[src/rtl/softstop_xu1_xstepdown_xsoftstop.sv]
// ----------------------------------------------------------------------------
// softstop_xu1_xstepdown_xsoftstop
//
// Soft-stop ramp sequencer for the step-down converter. While enabled it
// follows the soft-start DAC code. On disable it walks the reference code down
// to zero at one LSB per STEP_DIV clocks. It then holds the output discharge
// switch on for DIS_CYCLES clocks and pulses done.
//
// Ports:
//   clk      block clock, all state updates on the rising edge
//   rst      synchronous, active-high reset
//   CELV     supply pin, pass-through only
//   CELG     ground pin, pass-through only
//   SUB      substrate pin, pass-through only
//   en       converter enable from soft-start (level sensitive)
//   code_in  current soft-start DAC code
//   code     reference code to the DAC mux (registered)
//   busy     high while ramping down or discharging
//   dis      output discharge switch enable
//   done     one-cycle pulse in the last discharge cycle
// ----------------------------------------------------------------------------
module softstop_xu1_xstepdown_xsoftstop #(
  parameter int WIDTH      = 8,
  parameter int STEP_DIV   = 16,
  parameter int DIS_CYCLES = 64
) (
  input  logic             clk,
  input  logic             rst,
  input  logic             CELV,
  input  logic             CELG,
  input  logic             SUB,
  input  logic             en,
  input  logic [WIDTH-1:0] code_in,
  output logic [WIDTH-1:0] code,
  output logic             busy,
  output logic             dis,
  output logic             done
);

  localparam int PW = (STEP_DIV   > 1) ? $clog2(STEP_DIV)   : 1;
  localparam int DW = (DIS_CYCLES > 1) ? $clog2(DIS_CYCLES) : 1;

  localparam logic [PW-1:0] PRESC_LAST = PW'(STEP_DIV - 1);
  localparam logic [DW-1:0] DCNT_LAST  = DW'(DIS_CYCLES - 1);

  typedef enum logic [1:0] {
    S_IDLE   = 2'd0,
    S_TRACK  = 2'd1,
    S_RAMPDN = 2'd2,
    S_DISCH  = 2'd3
  } state_e;

  state_e           state_q, state_d;
  logic [WIDTH-1:0] code_q,  code_d;
  logic [PW-1:0]    presc_q, presc_d;
  logic [DW-1:0]    dcnt_q,  dcnt_d;

  // The supply, ground and substrate pins carry no logic; they are only
  // gathered here so they read as intentionally unconnected.
  logic unused_pins;
  assign unused_pins = ^{CELV, CELG, SUB};

  // --------------------------------------------------------------------------
  // State register
  // --------------------------------------------------------------------------
  // NOTE: sequential state uses non-blocking (<=) so every flop samples the
  // pre-edge values; the reset is synchronous, so it only acts on an edge.
  always_ff @(posedge clk) begin
    if (rst) begin
      state_q <= S_IDLE;
      code_q  <= '0;
      presc_q <= '0;
      dcnt_q  <= '0;
    end else begin
      state_q <= state_d;
      code_q  <= code_d;
      presc_q <= presc_d;
      dcnt_q  <= dcnt_d;
    end
  end

  // --------------------------------------------------------------------------
  // Next-state and datapath
  // --------------------------------------------------------------------------
  // NOTE: every signal written here gets a default first, so no path through
  // the case can leave it unassigned and infer a latch.
  always_comb begin
    state_d = state_q;
    code_d  = code_q;
    presc_d = presc_q;
    dcnt_d  = dcnt_q;

    unique case (state_q)
      S_IDLE: begin
        code_d  = '0;
        presc_d = '0;
        dcnt_d  = '0;
        if (en) state_d = S_TRACK;
      end

      S_TRACK: begin
        if (en) begin
          code_d = code_in;
        end else begin
          // Keep the last tracked code; the ramp starts from it.
          state_d = S_RAMPDN;
          presc_d = '0;
        end
      end

      S_RAMPDN: begin
        if (en) begin
          // Re-enable aborts the ramp and wins over a pending decrement.
          state_d = S_TRACK;
          code_d  = code_in;
        end else if (code_q == '0) begin
          state_d = S_DISCH;
          dcnt_d  = '0;
        end else if (presc_q == PRESC_LAST) begin
          code_d  = code_q - WIDTH'(1);
          presc_d = '0;
        end else begin
          presc_d = presc_q + PW'(1);
        end
      end

      S_DISCH: begin
        // en is deliberately ignored so the minimum discharge time holds.
        code_d = '0;
        if (dcnt_q == DCNT_LAST) begin
          state_d = S_IDLE;
          dcnt_d  = '0;
        end else begin
          dcnt_d = dcnt_q + DW'(1);
        end
      end

      default: begin
        state_d = S_IDLE;
        code_d  = '0;
        presc_d = '0;
        dcnt_d  = '0;
      end
    endcase
  end

  // --------------------------------------------------------------------------
  // Outputs, decoded from registered state only
  // --------------------------------------------------------------------------
  always_comb begin
    code = code_q;
    busy = (state_q == S_RAMPDN) || (state_q == S_DISCH);
    dis  = (state_q == S_IDLE)   || (state_q == S_DISCH);
    done = (state_q == S_DISCH)  && (dcnt_q == DCNT_LAST);
  end

endmodule

[config.mk]
export PLATFORM = asap7
export DESIGN_NAME = softstop_xu1_xstepdown_xsoftstop
export DESIGN_NICKNAME = d
export VERILOG_FILES = /design/src/rtl/softstop_xu1_xstepdown_xsoftstop.sv
export SDC_FILE = /design/constraint.sdc
export NUM_CORES = 1
export LEC_CHECK = 0
export ABC_AREA = 1
export BUFFER_PORTS_ARGS = -buffer_cell BUFx2_ASAP7_75t_R
export CAP_MARGIN = 20
export CORE_ASPECT_RATIO = 2
export CORE_UTILIZATION = 35
export CORNER = TC
export DETAILED_ROUTE_END_ITERATION = 16
export SLEW_MARGIN = 20
export SYNTH_ARGS = -nofsm -noshare
export SYNTH_HDL_FRONTEND = slang
export SYNTH_SLANG_ARGS = --single-unit
[constraint.sdc]
# times in ps, capacitances in fF
create_clock -name clk -period 300 [get_ports clk]
set_clock_uncertainty 5 [all_clocks]
set_input_delay 30 -clock clk [delete_from_list [all_inputs] [get_ports clk]]
set_output_delay 30 -clock clk [all_outputs]
set_load 5 [all_outputs]
==> flow_summary.json, run 1 <==
{
  "postPlaceCellArea_um2": 25.65,
  "globalRouteTotalUtil_pct": 5.044,
  "worst-setup-path-type": "reg -> out",
  "path_buf_inv": 1,
  "drv_cap": 0,
  "gp_congestion": 0.4904,
  "final_layout_size_suffix_gt1_share_pct": 29.49,
  "clkTransAtPathRegs_ps": 25,
  "syn_nets": 204,
  "first_pass_iters": 2,
  "num_antenna_cells": 0,
  "die_area_um2": 100.7,
  "synthTopCellsByCount": "INVx1, NOR2x1, DFFHQNx1, NAND2x1, OAI21x1",
  "fmax_ghz": 3.597,
  "rr_worst_depth": 6,
  "io_buffers": 21,
  "p_leak_nw": 20.74,
  "start_util_pct": 35.85,
  "fin_tns_setup_ps": 0,
  "critPathMaxStageDelay_ps": 79,
  "yosys_warnings": 1,
  "grt_pass1_vias": 1563,
  "path_delay_family": "simple AND/OR/NAND/NOR gates",
  "avgRoutedWirePerCell_um": 1.321,
  "vias": 1521,
  "ys_seq_area_share_pct": 26.42,
  "max_slew_margin_pct": 75.27,
  "grt_overflow": 0,
  "critPathLaunch": "state_q[0]$_SDFFE_PP0P_",
  "cp-endpoint": "done",
  "startpoint_type": "flip-flop",
  "syn_inst": 190,
  "cts-hold-fix-buffers": 0,
  "fp-row-count": 41,
  "area_growth_syn_to_layout_pct": 18.36,
  "die-height_um": 13.23,
  "ys_ff_latch": 20,
  "num-fill-cells": 366,
  "drt.antenna.violating_nets": 0,
  "htreeDepth": 1,
  "cp_cell_sequence": "NOR2x1 > AND5x1 > BUFx2",
  "clock_sinks": 20,
  "end_kind": "primary output",
  "vias_per_cell": 5.087,
  "synthArstFlopShare_pct": 0,
  "synth-main-ff-cell": "DFFHQNx1",
  "nNetsFinal": 232,
  "hp-class": "in -> reg",
  "syn_area_um2": 22.07,
  "cts_tree": "built",
  "synth_top_area_share_pct": 26.42,
  "vdd_ir_drop_max_uv": 4061,
  "synth.distinct_cells": 27,
  "power_density_mw_per_mm2": 11070,
  "final_area_um2": 26.13,
  "syn_avg_cell_area_um2": 0.1162,
  "drc": 0,
  "rsz0062_at_grt": "no",
  "core_um2": 61.57,
  "io_pins": 25,
  "insertion_delay_ps": 54,
  "dp_hpwl_um": 327.5,
  "hold_viol_final": 0,
  "seq_area_um2": 5.847,
  "cp_slowest_cell": "DFFHQNx1",
  "die_x_um": 7.615,
  "drt_iter0_markers": 17,
  "reg2reg_slack_ps": 27,
  "cts_made_buffers": 3,
  "multi_input_area_um2": 13.71,
  "r2r-end": "dcnt_q[0]$_SDFFE_PP0P_",
  "period_minus_slack_ps": 278.0,
  "cts_buffer_depth": 2,
  "finalSetupViolations": 0,
  "critPathMaxFanout": 5,
  "reg2reg_from": "code[2]$_SDFFE_PP0P_",
  "grt_max_degree": 16,
  "synth_most_common_cell": "INVx1",
  "path_depth": 3,
  "totalWireLength_um": 395,
  "netlist_top_cells_area": "DFFHQNx1, OAI21x1, NOR2x1, AOI21x1, NAND2x1",
  "clockRootBuffer": "BUFx4",
  "tightest_slew_ps": 79.13,
  "drv_slew": 0,
  "grt_pass1_wl_um": 662,
  "synth_top_cell_by_area": "DFFHQNx1",
  "timing.final.crit_share_pct": 92.66,
  "worstPathArrival_ps": 243,
  "status": "finished clean",
  "required_ps": 265
}
## cells by family after synthesis
logic type / synth area share, %
buffers and inverters: 11.49
flip-flops: 26.42
AND/OR/NAND/NOR: 30.58
XOR/XNOR: 2.906
AO/OA/AOI/OAI: 28.60
## layer usage
metal,global-route usage [%],wire (um)
M2,8.463,131
M3,12.11,228
M4,1.103,19
M5,2.405,16
M6,0,0
M7,0,0
## worst min-delay path by stage
stage | to | cells after the start | from | slack, ps
global route | code[0]$_SDFFE_PP0P_ | 4 | code_in[0] | 10
floorplan | code[7]$_SDFFE_PP0P_ | 4 | code_in[7] | 49
global placement | dcnt_q[1]$_SDFFE_PP0P_ | 1 | dcnt_q[1]$_SDFFE_PP0P_ | 53
finish | code[0]$_SDFFE_PP0P_ | 4 | code_in[0] | 8
CTS | code[0]$_SDFFE_PP0P_ | 4 | code_in[0] | 8
detailed placement | dcnt_q[1]$_SDFFE_PP0P_ | 1 | dcnt_q[1]$_SDFFE_PP0P_ | 53
## where the power goes
part / internal (mW) / switching [mW]
registers: 0.0903 / 0.00980
clock network: 0.0196 / 0.0274
logic: 0.0535 / 0.0886
total: 0.163 / 0.126
## sequential cells by signal (all words and copies together) (netlist names)
| signal | count |
|---|---|
| state_q | 2 |
| dcnt_q | 6 |
| presc_q | 4 |
| code | 8 |
## layout make-up
class / instances / area share (%)
Clock buffer: 3 / 1.172
Clock inverter: 1 / 0.2790
Inverter: 33 / 6.027
Multi-Input combinational cell: 131 / 52.46
Sequential cell: 20 / 22.38
Tap cell: 82 / 9.152
Timing Repair Buffer: 29 / 8.538
## worst reg2reg max path, stage delays in order, from the launching register on
cell and delay [ps]:
DFFHQNx1 70, NAND2x1 33, NOR2x2 28, NAND2x1 25, AO21x1 47, OR2x2 37, AND2x4 19
## timing repair
action | in CTS | in global routing
setup endpoints to repair | 1 | 0
setup buffers | 1 | 0
gates resized for setup | 1 | 0
## cells in the final DEF, fill, tap and decap left out
cell type / instances
AND2x2: 7
AND2x4: 1
AND3x1: 2
AND5x1: 1
AO21x1: 13
AO21x2: 3
AO22x1: 2
AOI21x1: 17
BUFx2: 21
BUFx3: 8
BUFx4: 3
DFFHQNx1: 19
DFFHQNx2: 1
INVx1: 31
INVx3: 2
INVx8: 1
NAND2x1: 19
NAND2x2: 3
NAND3x1: 2
NOR2x1: 23
NOR2x2: 4
NOR3x1: 1
OA21x2: 4
OAI21x1: 19
OR2x2: 2
OR3x1: 4
XNOR2x2: 2
XOR2x2: 2
## stage by stage
step                total power, mW  hold WS (ps)  util (%)  setup WS, ps  instances
floorplan                    0.2286         49.10         -         44.95        190
finish                       0.2892         8.105     42.43         22.01        299
CTS                          0.2922         7.598     42.43         19.28        299
detailed placement           0.2461         52.69     41.65         24.68        294
global route                 0.3007         9.795     42.43         13.05        299
global placement             0.2457         52.57     41.65         26.05        294
Power figures use the tool's default switching activity.
==> run 2, diff against run 1 <==
Settings changed: REMOVE_ABC_BUFFERS from default to 1.
==> run 2 against run 1 <==
Clock power down 9.4%. Hold slack better by 2.0 ps. Sequential cell count unchanged. Utilization decreased by 0.12 points. Cell area is 0.28% lower. Critical endpoint unchanged.
==> flow_summary.json, run 2 (synthesis results as in run 1) <==
{
  "vias_per_cell": 5.044,
  "clock_sinks": 20,
  "fin_hold_ws_ps": 10.14,
  "vdd_ir_drop_max_uv": 4135,
  "num_antenna_cells": 0,
  "drt_iter0_markers": 9,
  "cts_buffer_depth": 2,
  "min_from": "code_in[2]",
  "cp_slowest_cell": "DFFHQNx1",
  "hold_viol_final": 0,
  "die_x_um": 7.615,
  "die-height_um": 13.23,
  "die_area_um2": 100.7,
  "timing.final.crit_share_pct": 95.71,
  "switchingPower_mw": 0.1229,
  "rsz0062_at_grt": "no",
  "hold_end": "code[2]$_SDFFE_PP0P_",
  "end_kind": "primary output",
  "seq_area_um2": 5.847,
  "p_seq_share_pct": 35.2,
  "worstPathArrival_ps": 252,
  "gp_congestion": 0.5066,
  "cts_made_buffers": 3,
  "vias": 1503,
  "critPathLaunch": "state_q[0]$_SDFFE_PP0P_",
  "sw_frac_of_total_pct": 42.96,
  "critPathMaxFanout": 6,
  "reg2reg_from": "state_q[0]$_SDFFE_PP0P_",
  "insertion_delay_ps": 52,
  "area_growth_syn_to_layout_pct": 18.03,
  "grt_max_degree": 17,
  "drc": 0,
  "fin_tns_setup_ps": 0,
  "final_layout_size_suffix_gt1_share_pct": 29.17,
  "power_frac_clock_pct": 14.9,
  "finalSetupViolations": 0,
  "first_pass_iters": 2,
  "cts_tree": "built",
  "tightest_slew_ps": 83.23,
  "clockRootBuffer": "BUFx4",
  "worst-setup-path-type": "reg -> out",
  "dp_hpwl_um": 320.7,
  "cts-hold-fix-buffers": 0,
  "cp_cell_sequence": "NOR2x1 > AND5x1 > BUFx2",
  "max_slew_margin_pct": 73.99,
  "fmax_ghz": 3.483,
  "avgRoutedWirePerCell_um": 1.305,
  "grt_pass1_wl_um": 662,
  "startpoint_type": "flip-flop",
  "postLayoutCoreUtil_pct": 42.32,
  "hp-class": "in -> reg",
  "core_um2": 61.57,
  "drt.antenna.violating_nets": 0,
  "drv_slew": 0,
  "power_density_mw_per_mm2": 10980,
  "htreeDepth": 1,
  "largest_reg_flops": 8,
  "rr_worst_depth": 7,
  "clkTransAtPathRegs_ps": 22,
  "drv_cap": 0,
  "period_minus_slack_ps": 287.1,
  "nNetsFinal": 232,
  "fp-row-count": 41,
  "dr_wl_m3_um": 222,
  "globalRouteTotalUtil_pct": 5.070,
  "p_leak_nw": 20.72,
  "start_util_pct": 35.85,
  "required_ps": 265,
  "internal_power_mw": 0.1631,
  "pwr-share-comb_pct": 49.9,
  "m2Wirelength_um": 127,
  "wl_m4_um": 24,
  "num-fill-cells": 332,
  "io_buffers": 21,
  "status": "finished clean",
  "hold_depth": 5,
  "multi_input_area_um2": 13.71,
  "final_cell_mix": "INVx1, NOR2x1, BUFx2",
  "grt_overflow": 0,
  "dp.cells": 294,
  "io_pins": 25,
  "final_common_cell": "INVx1",
  "r2r-end": "code[1]$_SDFFE_PP0P_",
  "grt_pass1_vias": 1554,
  "totalWireLength_um": 389,
  "reg2reg_slack_ps": 23,
  "critPathMaxStageDelay_ps": 85,
  "layout.cells.non_filler": 298
}
## run 2: how the worst max path moves through the flow
stage          cells past startpoint              endpoint  slack [ps]
6_report                           3                  done          13
4_1_cts                            3                  done          10
5_1_grt                            3                  done           2
3_3_place_gp                       7  code[6]$_SDFFE_PP0P_          18
2_1_floorplan                      6  code[6]$_SDFFE_PP0P_           2
3_5_place_dp                       7  code[6]$_SDFFE_PP0P_          17
## run 2: worst max-delay path, delay by kind of cell, from the launching register on
kind,cells,cell delay (ps)
buffers and inverters,1,29
and+or+nand+nor,2,85
DFF,1,85
## run 2: per-layer routing
| metal | GRT usage (%) | vias to the layer above | share of wire [%] |
|---|---|---|---|
| M1 | - | 655 | - |
| M2 | 8.895 | 801 | 33 |
| M3 | 11.46 | 39 | 57 |
| M4 | 1.471 | 8 | 6.2 |
| M5 | 2.603 | 0 | 3.6 |
| M6 | 0 | 0 | 0 |
| M7 | 0 | - | 0 |
## run 2: per-stage QoR
| step | power [mW] | worst slack (ps) | cell area [um2] |
|---|---|---|---|
| 2_1_floorplan | 0.2165 | 1.774 | 21.11 |
| 3_3_place_gp | 0.2470 | 18.00 | 25.65 |
| 3_5_place_dp | 0.2471 | 16.60 | 25.65 |
| 4_1_cts | 0.2888 | 10.09 | 26.05 |
| 5_1_grt | 0.2978 | 2.243 | 26.05 |
| 6_report | 0.2860 | 12.87 | 26.05 |
## run 2: layout make-up
cell class | instances | area share (%)
clock buffers | 3 | 1.175
well taps | 82 | 9.177
inverters | 33 | 6.044
repair buffers | 29 | 8.562
flip-flops and latches | 20 | 22.44
multi-input cells | 131 | 52.60
## run 2: what timing repair did
action	4_1_cts	5_1_grt
endpoints found under the setup margin	1	0
gates resized for setup	1	0
setup buffers	1	0
## run 2: power groups by stage
stage	clock, mW	combinational [mW]	sequential, mW
after global routing	0.0460	0.150	0.102
after detailed placement	0	0.141	0.106
final	0.0426	0.143	0.101
after global placement	0	0.141	0.106
after floorplan	0	0.111	0.106
after CTS	0.0437	0.144	0.101
==> run 3, diff against run 2 <==
Settings changed: CORE_UTILIZATION 35 to 57, PLACE_DENSITY from default to 0.81.
==> run 3 against run 2 <==
Critical path depth increased by 1. Cell count fell by 5.4%. Via count is 3.4% higher. Hold slack better by 0.20 ps. Sequential cell count is the same. Count of clock-buffer cells in the layout is 1 higher. Largest cell class unchanged.
==> flow_summary.json, run 3 (synthesis results as in run 1) <==
{
  "status": "finished clean",
  "power_density_mw_per_mm2": 11170,
  "cts-hold-fix-buffers": 0,
  "dp.cells": 275,
  "grt_pass1_wl_um": 668,
  "area_growth_syn_to_layout_pct": 16.18,
  "grt_overflow": 0,
  "tightest_slew_ps": 81.84,
  "power_frac_clock_pct": 14.7,
  "cts_made_buffers": 3,
  "clkTransAtPathRegs_ps": 38,
  "fin_tns_setup_ps": 0,
  "grt_pass1_vias": 1639,
  "switchingPower_mw": 0.1256,
  "drv_slew": 0,
  "pwr-share-comb_pct": 50.4,
  "rsz0062_at_grt": "no",
  "vdd_ir_drop_max_uv": 3704,
  "multi_input_area_um2": 13.71,
  "total_power_mw": 0.2863,
  "postLayoutCoreUtil_pct": 67.86,
  "dr_wl_m3_um": 240,
  "largest_reg_flops": 8,
  "path_delay_family": "simple AND/OR/NAND/NOR gates",
  "worst-setup-path-type": "reg -> out",
  "first_pass_iters": 2,
  "core_um2": 37.79,
  "avgRoutedWirePerCell_um": 1.376,
  "startpoint_type": "flip-flop",
  "dp_hpwl_um": 335.2,
  "totalWireLength_um": 388,
  "num_antenna_cells": 0,
  "critPathMaxFanout": 5,
  "die_x_um": 6.400,
  "vias": 1554,
  "num-fill-cells": 224,
  "cts_tree": "built",
  "vias_per_cell": 5.511,
  "final_common_cell": "INVx1",
  "finalWorstSetupSlack_ps": 21.09,
  "wl_m4_um": 19,
  "final_cell_mix": "INVx1, BUFx2, NOR2x1",
  "hp-class": "in -> reg",
  "io_pins": 25,
  "fmax_ghz": 3.585,
  "clockRootBuffer": "BUFx2",
  "period_minus_slack_ps": 278.9,
  "internal_power_mw": 0.1607,
  "m2Wirelength_um": 122,
  "fp-row-count": 32,
  "critPathMaxStageDelay_ps": 65,
  "p_seq_share_pct": 34.8,
  "final_area_um2": 25.65,
  "cp_cell_sequence": "BUFx3 > NOR2x1 > AND5x1 > BUFx2",
  "grt_max_degree": 17,
  "drc": 0,
  "die-height_um": 10.80,
  "p_leak_nw": 20.81,
  "required_ps": 265,
  "clock_sinks": 20,
  "htreeDepth": 1,
  "path_buf_inv": 2,
  "io_buffers": 21,
  "globalRouteTotalUtil_pct": 7.498,
  "hold_viol_final": 0,
  "dp_worst_setup_slack_ps": 27.16,
  "drv_cap": 0,
  "seq_area_um2": 5.847,
  "timing.final.crit_share_pct": 92.97,
  "cts_buffer_depth": 2,
  "drt.antenna.violating_nets": 0,
  "postPlaceCellArea_um2": 25.03,
  "worstPathArrival_ps": 244,
  "fin_hold_ws_ps": 10.34,
  "end_kind": "primary output",
  "layout.cells.non_filler": 282,
  "max_slew_margin_pct": 74.42,
  "drt_iter0_markers": 6,
  "cp_slowest_cell": "DFFHQNx1",
  "finalSetupViolations": 0,
  "sw_frac_of_total_pct": 43.87,
  "insertion_delay_ps": 48,
  "gp_congestion": 0.5291,
  "nNetsFinal": 233,
  "start_util_pct": 58.41,
  "die_area_um2": 69.12,
  "final_layout_size_suffix_gt1_share_pct": 29.82
}
-- run 3: layer usage --
metal  global-route usage, %  part of all wire, %
M7                         0                    0
M6                         0                    0
M5                     1.667                  1.5
M4                     2.167                  4.9
M3                     19.84                   62
M2                     11.67                   31
-- run 3: worst paths after layout --
kind	start	end	slack, ps	cells past startpoint
max	state_q[0]$_SDFFE_PP0P_	done	21	4
min	rst	dcnt_q[5]$_SDFFE_PP0P_	10	2
max reg2reg	code[0]$_SDFFE_PP0P_	code[7]$_SDFFE_PP0P_	23	8
min reg2reg	dcnt_q[1]$_SDFFE_PP0P_	dcnt_q[1]$_SDFFE_PP0P_	52	1
-- run 3: repair_timing --
item | 4_1_cts | 5_1_grt
setup endpoints to repair | 1 | 1
setup buffers | 1 | 2
resized for setup | 1 | 0
hold endpoints to repair | 0 | 0
-- run 3: power by group through the flow --
stage / Clock, mW / Sequential, mW / Combinational, mW
2_1_floorplan: 0 / 0.106 / 0.111
3_3_place_gp: 0 / 0.105 / 0.137
3_5_place_dp: 0 / 0.106 / 0.140
4_1_cts: 0.0420 / 0.100 / 0.143
5_1_grt: 0.0441 / 0.100 / 0.150
6_report: 0.0422 / 0.0998 / 0.144
-- run 3: area by class of cell --
type / instances / share of cell area, %
Multi-Input combinational cell: 131 / 53.44
Sequential cell: 20 / 22.80
Timing Repair Buffer: 30 / 9.039
Tap cell: 64 / 7.277
Inverter: 33 / 6.140
Clock buffer: 4 / 1.308
